==> config.mk <==
export PLATFORM = asap7
export DESIGN_NAME = sm_config_loader
export DESIGN_NICKNAME = d
export VERILOG_FILES = /design/src/rtl/sm_config_loader.sv
export SDC_FILE = /design/constraint.sdc
export NUM_CORES = 1
export LEC_CHECK = 0
export ABC_AREA = 1
export BUFFER_PORTS_ARGS = -buffer_cell BUFx3_ASAP7_75t_R
export CAP_MARGIN = 0
export CORE_ASPECT_RATIO = 0.6
export CORE_MARGIN = 0.5
export CORE_UTILIZATION = 34
export CORNER = BC
export CTS_CLUSTER_DIAMETER = 50
export CTS_CLUSTER_SIZE = 12
export DETAILED_ROUTE_END_ITERATION = 7
export PLACE_DENSITY_LB_ADDON = 0.2
export SLEW_MARGIN = 0
export SYNTH_ARGS = -nofsm -noshare
export SYNTH_HDL_FRONTEND = slang
export SYNTH_SLANG_ARGS = --single-unit
==> constraint.sdc <==
# times in ps, capacitances in fF
create_clock -name clk -period 225 [get_ports clk]
set_input_delay 22.5 -clock clk [delete_from_list [all_inputs] [get_ports clk]]
set_output_delay 22.5 -clock clk [all_outputs]
set_load 5 [all_outputs]
==> src/rtl/sm_config_loader.sv <==
// Serial configuration loader for the switch-matrix routing tile: sync hunt, frame shift-in,
// entry range check and atomic commit. Optional CRC-8 frame check enabled by CFG_CRC_EN.
module sm_config_loader #(
  parameter int unsigned N_TB    = 5,
  parameter int unsigned N_LR    = 4,
  parameter int unsigned ENTRY_W = 6,
  parameter logic [7:0]  SYNC    = 8'hA5,
  localparam int unsigned N_ENT  = 2 * N_TB + 2 * N_LR,
  localparam int unsigned PAY_W  = N_ENT * ENTRY_W
) (
  input  logic             clk,
  input  logic             rst_n,
  input  logic             cfg_valid,
  input  logic             cfg_bit,
  output logic             cfg_ready,
  input  logic             cfg_abort,
  output logic [PAY_W-1:0] cfg_out,
  output logic             cfg_commit,
  output logic             cfg_busy,
  output logic             cfg_err,
  output logic [1:0]       err_code
);

  localparam int unsigned CNT_W = $clog2(PAY_W);

  typedef enum logic [1:0] {
    StIdle,
    StLoad,
`ifdef CFG_CRC_EN
    StCrc,
`endif
    StCheck
  } state_e;

  state_e             state_q;
  logic [7:0]         win_q;
  logic [PAY_W-1:0]   shadow_q;
  logic [CNT_W-1:0]   cnt_q;
  logic               accept;
  logic               all_valid;

`ifdef CFG_CRC_EN
  logic [7:0] crc_q;
  logic [7:0] crc_rx_q;
  logic [2:0] crc_cnt_q;
  logic [7:0] crc_nxt;

  // Serial CRC-8, poly 0x07, one payload bit per step
  assign crc_nxt = {crc_q[6:0], 1'b0} ^ ({8{crc_q[7] ^ cfg_bit}} & 8'h07);
`endif

  assign cfg_ready = (state_q != StCheck);
  assign cfg_busy  = (state_q != StIdle);
  assign accept    = cfg_valid && cfg_ready;

  // Entry: [5:3] source index, [2:0] source side (0 = any, 1/3 top/bottom, 2/4 left/right)
  always_comb begin
    logic [2:0] idx;
    logic [2:0] side;
    all_valid = 1'b1;
    for (int k = 0; k < int'(N_ENT); k++) begin
      idx  = shadow_q[k * ENTRY_W + 3 +: 3];
      side = shadow_q[k * ENTRY_W +: 3];
      case (side)
        3'd0:       ;
        3'd1, 3'd3: if (32'(idx) >= N_TB) all_valid = 1'b0;
        3'd2, 3'd4: if (32'(idx) >= N_LR) all_valid = 1'b0;
        default:    all_valid = 1'b0;
      endcase
    end
  end

  always_ff @(posedge clk or negedge rst_n) begin
    if (!rst_n) begin
      state_q    <= StIdle;
      win_q      <= '0;
      shadow_q   <= '0;
      cnt_q      <= '0;
      cfg_out    <= '0;
      cfg_commit <= 1'b0;
      cfg_err    <= 1'b0;
      err_code   <= 2'b00;
`ifdef CFG_CRC_EN
      crc_q      <= '0;
      crc_rx_q   <= '0;
      crc_cnt_q  <= '0;
`endif
    end else begin
      cfg_commit <= 1'b0;
      if (cfg_abort) begin
        win_q <= '0;
        if (state_q != StIdle) begin
          state_q  <= StIdle;
          shadow_q <= '0;
          cnt_q    <= '0;
          cfg_err  <= 1'b1;
          err_code <= 2'b11;
`ifdef CFG_CRC_EN
          crc_q     <= '0;
          crc_rx_q  <= '0;
          crc_cnt_q <= '0;
`endif
        end
      end else begin
        unique case (state_q)
          StIdle: begin
            if (accept) begin
              if ({win_q[6:0], cfg_bit} == SYNC) begin
                state_q <= StLoad;
                win_q   <= '0;
              end else begin
                win_q <= {win_q[6:0], cfg_bit};
              end
            end
          end
          StLoad: begin
            if (accept) begin
              shadow_q <= {shadow_q[PAY_W-2:0], cfg_bit};
`ifdef CFG_CRC_EN
              crc_q    <= crc_nxt;
`endif
              if (cnt_q == CNT_W'(PAY_W - 1)) begin
                cnt_q <= '0;
`ifdef CFG_CRC_EN
                state_q <= StCrc;
`else
                state_q <= StCheck;
`endif
              end else begin
                cnt_q <= cnt_q + 1'b1;
              end
            end
          end
`ifdef CFG_CRC_EN
          StCrc: begin
            if (accept) begin
              crc_rx_q  <= {crc_rx_q[6:0], cfg_bit};
              crc_cnt_q <= crc_cnt_q + 1'b1;
              if (crc_cnt_q == 3'd7) state_q <= StCheck;
            end
          end
`endif
          StCheck: begin
            state_q <= StIdle;
            if (!all_valid) begin
              cfg_err  <= 1'b1;
              err_code <= 2'b01;
`ifdef CFG_CRC_EN
            end else if (crc_q != crc_rx_q) begin
              cfg_err  <= 1'b1;
              err_code <= 2'b10;
`endif
            end else begin
              cfg_out    <= shadow_q;
              cfg_commit <= 1'b1;
              cfg_err    <= 1'b0;
              err_code   <= 2'b00;
            end
`ifdef CFG_CRC_EN
            crc_q     <= '0;
            crc_rx_q  <= '0;
            crc_cnt_q <= '0;
`endif
          end
          default: state_q <= StIdle;
        endcase
      end
    end
  end

endmodule

== After elaboration in Yosys (flattened, before gate mapping) ==
Cells that the tools add are included.
Word-level totals
  bits of input ports: 5
  register bits after elaboration: 236
Operators by class
  bitwise operators: 1
  add/subtract/negate cells: 1
  mux-type cells: 85
  order comparisons: 36
  reduce and logical (&&, ||, !) cells: 66
  equal/unequal tests: 82
Operator list (count)
  $mux W108: 4
  $eq A3 B2 Y1 const B: 36
  $ge A3 B3 Y1 const B: 36
  $reduce_or A2 Y1: 36
  $mux W7: 9
  $eq A3 B1 Y1 const B: 18
  $eq A3 B3 Y1 const B: 18
  $logic_not A3 Y1: 18
  $pmux W1 S3: 18
  $mux W1: 44
  $mux W2: 9
  $ne A3 B3 Y1 const B: 4
  $reduce_bool A2 Y1: 5
  $eq A8 B8 Y1 const B: 1
  $add A7 B1 Y7 const B: 1
  $eq A7 B7 Y1 const B: 1
  $reduce_and A3 Y1: 2
  $reduce_and A5 Y1: 1
  $pmux W2 S2: 1
  $reduce_and A2 Y1: 2
  $eq A2 B1 Y1 const B: 1
  $eq A2 B2 Y1 const B: 1
  $logic_not A2 Y1: 1
  $ne A2 B1 Y1 const B: 1
  other kinds (3): 3

== Logic depth before layout (Yosys ltp) ==
Gate-level depths: netlist of the first run.
  depth after elaboration: 40
  gate-level depth with buffers: 14

== Worst setup path before layout of the first run ==
Ideal clock, no wire load.
  path kind: reg2reg
  start point: register state_q[1]
  end point: register cnt_q[5]
  period minus slack after synthesis: 235.6 ps
  stages on the path, launching flop included: 10
  required time: 210.3 ps
  arrival: 220.9 ps
  setup time: 14.7 ps
  path slack: -10.6 ps
  cells stage by stage: DFFASRHQNx1 AND2x2 NOR2x1 NOR2x1 INVx1 OR2x2 NOR2x1 NAND2x1 AND2x2 OA21x2
Between the ends
  cells in the longest elaborated chain, start to end: 4
RTL lines
  from (decl): line 35  | state_e state_q;
  from (signal assigned): line 75  | state_q <= StIdle;
  from (signal assigned): line 93  | state_q <= StIdle;
  from (signal assigned): line 109  | state_q <= StLoad;
  $ne A2 B2 Y1: line 52  | assign cfg_ready = (state_q != StCheck);
  $logic_and A1 B1 Y1: line 54  | assign accept = cfg_valid && cfg_ready;
  $reduce_bool A2 Y1 (no line)
  $reduce_and A3 Y1 (no line) (*)
  to (signal assigned): line 130  | cnt_q <= cnt_q + 1'b1;
  to (decl): line 38  | logic [CNT_W-1:0] cnt_q;
Every way passes the cells marked *; elsewhere a longest branch is shown, timed or not.
A chain may end at the register's enable or synchronous reset.

== Worst setup path in the final report of the first run ==
  start point: register shadow_q[36]
  end point: register cfg_out[84]
Between the ends
  cells in the longest elaborated chain, start to end: 26
RTL lines
  from (decl): line 37  | logic [PAY_W-1:0] shadow_q;
  from (signal assigned): line 118  | shadow_q <= {shadow_q[PAY_W-2:0], cfg_bit};
  $eq A3 B2 Y1 (tied with other cells): line 64  | case (side)
  $reduce_or A2 Y1: line 64
  $pmux W1 S3 (*): line 64
  $mux W1 (on tied branches): line 67, 66
  $pmux W1 S3 (*): line 64
  $mux W1 (on tied branches): line 67, 66
  $pmux W1 S3 (*): line 64
  $mux W1 (on tied branches): line 67, 66
  [... 10 more ...]
  $pmux W1 S3 (*): line 64
  $mux W1 (on tied branches): line 67, 66
  $pmux W1 S3 (*): line 64
  $mux W1 (on tied branches): line 67, 66
  $pmux W1 S3 (*): line 64
  $mux W1 (on tied branches): line 67, 66
  $pmux W1 S3 (*): line 64
  $reduce_and A3 Y1 (no line) (*)
  to (signal assigned): line 154  | cfg_out <= shadow_q;
  to (decl): line 17  | output logic [PAY_W-1:0] cfg_out,
Marked as above.

==> metrics, run 1 <==
Critical Path Max Stage Delay 52 ps; vias in the first global route 11,430; clock skew 7.811 ps; CTS tree built; Clock Latency Late Sink 71 ps; DR pass1 iterations 6; grt total ovfl 0; Int Power 1.812 mW; antenna diode count 0; Initial Util 0.3452; WS Path Type flip-flop to flip-flop; sw frac 0.3003; post-route cell area 232.4 um2; Placer Congestion 0.5518; M2 Resource Use GR 0.2454; fin util 0.4344; final slew viol count 0; CTS HTree Levels 1; vias post-DR 13,280; IO Pins 119; leakage 129.1 nW; final hold viol count 0; area grow syn2layout 25.86%; Power Density 11,140 nW/um2; Synth Instances 1,257; drt total wl 4.185 mm; row cnt 66; Port Buffer Count 118; die footprint 592.3 um2; grt peak-use layer M2; CP Launch Type flip-flop; Critical Path Most Common Cell AOI21x1; commonest cells after routing, fill and taps aside 261 x BUFx3, 249 x INVx1, 235 x DFFASRHQNx1, 235 x TIEHIx1, 167 x NAND2x1; largest net degree at the start of global routing 109; status complete, but fails checks; setup ws final -29.52 ps; CP delay by family, top simple AND/OR/NAND/NOR gates; drt drc 0; Die X 31.09 um; nets 1,753; period utilization 1.131; CP max-delay cell DFFASRHQNx1; Switching Power 0.7778 mW; Reg clk slew, reported paths 9 ps; Max Freq 3929 MHz; CP endpoint kind flip-flop; critical path arrival 316 ps; violated checks setup timing; Clk network pwr share 0.580; synthesized area 184.7 um2; Reg power frac 0.337; GR Util M4 0.02054; register area share after synthesis 0.4824; worst relative slew slack 0.2874; worst path cell trace BUFx3, AOI21x1, AOI21x1, AOI21x1, NOR2x1, INVx1, NOR2x1, NAND2x1, NOR2x2, BUFx6f, NAND3x1, NAND2x1; GR Util M3 0.1391; core area 535.0 um2; FILL cells 2,715; Detail Route Antenna Nets 0; HPWL Detailed 2.960 mm; Worst Hold Class primary input to asynchronous set/reset pin; Comb power frac 0.083; Clock Sinks 235; RSZ-0062 raised after global routing true; Yosys reg bits 235; layout cell share with drive strength beyond 1 0.2162; worst-margin pin slew 228.0 ps; Worst VDD drop 6076 uV; Setup violations, final 109; Final min period 254.5 ps; Mean Syn Cell Area 0.1469 um2; CTS root buffer BUFx8; Tot GR Track Use 0.08411; critical path required time 287 ps; total CTS buffers 23; average vias per placed instance 6.940; synth warn 1; Netlist cell types 28; max-cap violations 0; Placed Area 219.3 um2; commonest non-fill, non-tap cell in the layout BUFx3; WL/cell 2.187 um; Vert. Die Dim 19.05 um; first-pass GRT wire length 6.390 mm; Iteration-0 DRC Markers 358; Clock Path Buffers 3; Worst Path Max Fanout 20; Worst Path Buf+Inv 3
## layer usage
metal  vias up  wire length [um]
M1        4848                 -
M3         811              1731
M4         100               449
M5           0                84
M6           0                 0
M2        7524              1919
M7           -                 0
## registers in the layout, summed over array words and instances (netlist names)
register,count
shadow_q,108
cfg_out,108
cfg_err,1
state_q,2
cnt_q,7
err_code,1
cfg_commit,1
win_q,7
## power groups by stage
stage,clock [mW],sequential [mW],combinational [mW]
after detailed placement,0,0.890,0.194
final,1.50,0.873,0.215
after floorplan,0,0.890,0.126
after global routing,1.57,0.872,0.227
after global placement,0,0.890,0.194
after CTS,1.52,0.873,0.209
## cell usage after synthesis
master       instances  area [um2]
INVx1              255       11.15
DFFASRHQNx1        235       89.08
NAND2x1            167       14.61
OAI21x1            130       15.16
NAND3x1            116       18.60
AO32x1             107       12.48
BUFx2               58       4.228
NOR2x1              48       4.199
AOI21x1             38       4.432
AO21x1              18       1.575
AND3x1              16       1.400
AND2x2              14       1.225
BUFx6f              12       1.750
BUFx3               11      0.9623
AND4x1               6      0.6124
INVx2                4      0.2333
NOR3x1               3      0.4811
OA21x2               3      0.3062
OR5x1                3      0.3499
BUFx12f              2      0.5249
OAI22x1              2      0.2916
OR2x2                2      0.1750
OR4x1                2      0.2041
AOI211x1             1      0.1750
AOI22x1              1      0.1458
BUFx5                1      0.1166
NAND2x2              1      0.1458
TIEHIx1              1     0.04374
## cell type report
cell class | count | area (um2) | area share
flip-flops and latches | 235 | 89.08 | 0.3833
multi-input cells | 678 | 77.24 | 0.3324
repair buffers | 316 | 32.27 | 0.1388
inverters | 259 | 11.53 | 0.04962
tie cells | 235 | 10.28 | 0.04423
clock buffers | 23 | 6.940 | 0.02986
well taps | 166 | 4.841 | 0.02083
clock inverters | 2 | 0.2333 | 0.001004
## what timing repair did
action                                  CTS  global route
hold buffers                              7             0
endpoints found under the setup margin  110           154
hold endpoints to repair                 79             0
pin swaps                                 6            22
setup buffers                            11            21
cloned                                    1             3
gates resized for setup                  23            14
## cells by family (layout without fill, tap and decap cells)
family | after synthesis | in the layout | synth area share
buffers and inverters | 343 | 600 | 0.1027
DFF | 235 | 235 | 0.4824
and+or+nand+nor | 378 | 378 | 0.2275
other | 1 | 235 | 0.0002369
AOI/OAI and AO/OA | 300 | 300 | 0.1872
## path summary, 6_finish.rpt
kind | cells after the start | startpoint | slack [ps] | end
min in group clk | 5 | cfg_bit | 5 | shadow_q[0]$_DFFE_PN0P_
max in group asynchronous | 4 | rst_n | 139 | shadow_q[80]$_DFFE_PN0P_
worst max register to register | 12 | shadow_q[36]$_DFFE_PN0P_ | -30 | cfg_out[84]$_DFFE_PN0P_
worst min register to register | 1 | win_q[5]$_DFFE_PN0P_ | 40 | win_q[5]$_DFFE_PN0P_
worst min-delay path | 4 | rst_n | 1 | cfg_out[44]$_DFFE_PN0P_
worst max-delay path | 12 | shadow_q[36]$_DFFE_PN0P_ | -30 | cfg_out[84]$_DFFE_PN0P_
## worst reg2reg max path: stages, from the launching register on
cell and delay, ps:
DFFASRHQNx1 52, BUFx3 21, AOI21x1 10, AOI21x1 10, AOI21x1 13, NOR2x1 14
INVx1 10, NOR2x1 10, NAND2x1 13, NOR2x2 19, BUFx6f 23, NAND3x1 45
NAND2x1 9
## through the flow
| step | power (mW) | cells | hold slack, ps | TNS [ps] | worst slack [ps] |
|---|---|---|---|---|---|
| 2_1_floorplan | 1.016 | 1491 | 5.597 | -493.6 | -7.071 |
| 3_3_place_gp | 1.084 | 1847 | 32.55 | -2125 | -24.55 |
| 3_5_place_dp | 1.084 | 1847 | 32.61 | -2052 | -24.11 |
| 4_1_cts | 2.605 | 1891 | 0.02663 | -2377 | -24.15 |
| 5_1_grt | 2.671 | 1914 | 2.041 | -3846 | -38.29 |
| 6_report | 2.590 | 1914 | 1.124 | -2663 | -29.52 |
Power figures use the tool's default switching activity.
==> run 2: changes to the inputs <==
Settings changed: SETUP_SLACK_MARGIN set to 50.0.
==> metrics, run 2 (synthesized netlist as in run 1, its figures left out) <==
clock skew 8.376 ps (+0.5644 ps); HPWL Detailed 2.905 mm (-1.9%); vias in the first global route 11,710 (+2.5%); commonest non-fill, non-tap cell in the layout BUFx3; Clk network pwr share 0.577 (-0.003); violated checks setup timing; Power Density 10,740 nW/um2 (-3.6%); Worst Path Max Fanout 23 (+15%); first-pass GRT wire length 6.644 mm (+4.0%); status complete, but fails checks; biggest regs cfg_out (108), shadow_q (108); average vias per placed instance 7.023 (+1.2%); Reg clk slew, reported paths 11 ps (+2 ps); Hold Slack 5.785 ps (+4.661 ps); Initial Util 0.3452 (unchanged); commonest cells after routing, fill and taps aside 255 x BUFx3, 245 x INVx1, 235 x DFFASRHQNx1, 235 x TIEHIx1, 163 x NAND2x1; antenna diode count 0 (unchanged); final hold viol count 0 (unchanged); Pwr Total 2.571 mW (-0.73%); Clock Latency Late Sink 71 ps (about the same); Vert. Die Dim 19.05 um (unchanged); dpl ws -19.84 ps (+4.270 ps); Final min period 256.1 ps (+1.528 ps); drt drc 0 (unchanged); Max Freq 3905 MHz (-0.60%); layout cell share with drive strength beyond 1 0.2332 (+0.01699); period utilization 1.138 (+0.006789); CTS HTree Levels 1 (unchanged); critical path required time 285 ps (-2 ps); fin util 0.4475 (+0.01314); CTS root buffer BUFx8; post-route cell area 239.4 um2 (+3.0%); Port Buffer Count 118 (unchanged); Worst VDD drop 6338 uV (+4.3%); Worst Path Buf+Inv 1 (-2); vias post-DR 13,630 (+2.6%); dpl cells 1,845 (-0.11%); critical path arrival 316 ps (about the same); core area 535.0 um2 (unchanged); DR pass1 iterations 4 (-2); Detail Route Antenna Nets 0 (unchanged); Critical Path Most Common Cell NAND2x1; Clock Sinks 235 (unchanged); Reg power frac 0.339 (+0.002); CP max-delay cell DFFASRHQNx1; CP delay by family, top simple AND/OR/NAND/NOR gates; Placer Congestion 0.5487 (-0.56%); Die X 31.09 um (unchanged); CP Launch Type flip-flop; Critical Path Max Stage Delay 49 ps (-3 ps); row cnt 66 (unchanged); CTS tree built; Placed Area 219.2 um2 (about the same); worst relative slew slack 0.4901 (+0.2028); largest net degree at the start of global routing 110 (+0.92%); nets 1,781 (+1.6%); Switching Power 0.7669 mW (-1.4%); grt total ovfl 0 (unchanged); Tot GR Track Use 0.08810 (+0.003987); Comb power frac 0.084 (about the same); drt total wl 4.422 mm (+5.7%); FILL cells 2,672 (-1.6%); setup ws final -31.05 ps (-1.528 ps); final slew viol count 0 (unchanged); worst path cell trace NAND2x1, AOI21x1, NAND2x1, NOR2x1, NAND2x1, NOR2x1, NAND2x1, NOR2x2, BUFx10, NAND3x1, NAND2x1; IO Pins 119 (unchanged); WS Path Type flip-flop to flip-flop; Int Power 1.804 mW (-0.44%); Iteration-0 DRC Markers 428 (+20%); Final Non-Filler Cells 1,941 (+1.4%); total CTS buffers 23 (unchanged); sw frac 0.2983 (-0.002026); worst-margin pin slew 163.2 ps (-64.88 ps); WL/cell 2.278 um (+4.2%); RSZ-0062 raised after global routing true; Setup violations, final 109 (unchanged); CP endpoint kind flip-flop; leakage 145.1 nW (+12%); die footprint 592.3 um2 (unchanged); area grow syn2layout 29.66%; max-cap violations 0 (unchanged); Worst Hold Class primary input to flip-flop; Fin Setup TNS -2587 ps (+76.66 ps); Clock Path Buffers 3 (unchanged)
-- run 2: area by class of cell --
cell class,count,area (um2),area share
clock inverter,1,0.08748,0.0003653
tap,166,4.841,0.02022
inverter,259,11.65,0.04865
sequential,235,89.08,0.3720
clock buffer,23,6.940,0.02898
multi-input combinational,678,77.55,0.3239
tie,235,10.28,0.04293
timing repair buffer,344,39.02,0.1629
-- run 2: routing by layer --
layer	up-vias	wire, um	share of wire	global-route usage
M1	4904	-	-	-
M5	0	85	0.019	0.01157
M4	105	442	0.10	0.02210
M2	7804	2027	0.46	0.2530
M3	818	1866	0.42	0.1490
M7	-	0	0	0
M6	0	0	0	0
-- run 2: path summary, 6_finish.rpt --
path / start / endpoint / slack [ps] / cells after the start
setup / recovery: shadow_q[42]$_DFFE_PN0P_ / cfg_out[84]$_DFFE_PN0P_ / -31 / 11
hold / removal: cfg_bit / shadow_q[0]$_DFFE_PN0P_ / 6 / 5
setup reg to reg: shadow_q[42]$_DFFE_PN0P_ / cfg_out[84]$_DFFE_PN0P_ / -31 / 11
hold reg to reg: win_q[5]$_DFFE_PN0P_ / win_q[5]$_DFFE_PN0P_ / 40 / 1
max in group asynchronous: rst_n / cfg_out[105]$_DFFE_PN0P_ / 154 / 5
min in group asynchronous: rst_n / shadow_q[69]$_DFFE_PN0P_ / 11 / 5
-- run 2: worst reg2reg max path, stage delays in order, from the launching register on --
cell         delay, ps
DFFASRHQNx1         49
NAND2x1             25
AOI21x1             14
NAND2x1             14
NOR2x1              15
NAND2x1             12
NOR2x1               9
NAND2x1             14
NOR2x2              17
BUFx10              24
NAND3x1             48
NAND2x1              9
-- run 2: power groups by stage --
stage / registers (mW) / logic [mW] / clock network (mW)
floorplan: 0.890 / 0.127 / 0
global placement: 0.890 / 0.191 / 0
detailed placement: 0.890 / 0.192 / 0
CTS: 0.873 / 0.204 / 1.50
global route: 0.872 / 0.227 / 1.55
finish: 0.873 / 0.215 / 1.48
-- run 2: timing repair --
action,4_1_cts,5_1_grt
hold buffers,8,0
setup buffers,26,19
resized for setup,63,29
pin swaps,32,27
cloned,13,6
setup endpoints to repair,227,237
endpoints found under the hold margin,115,0
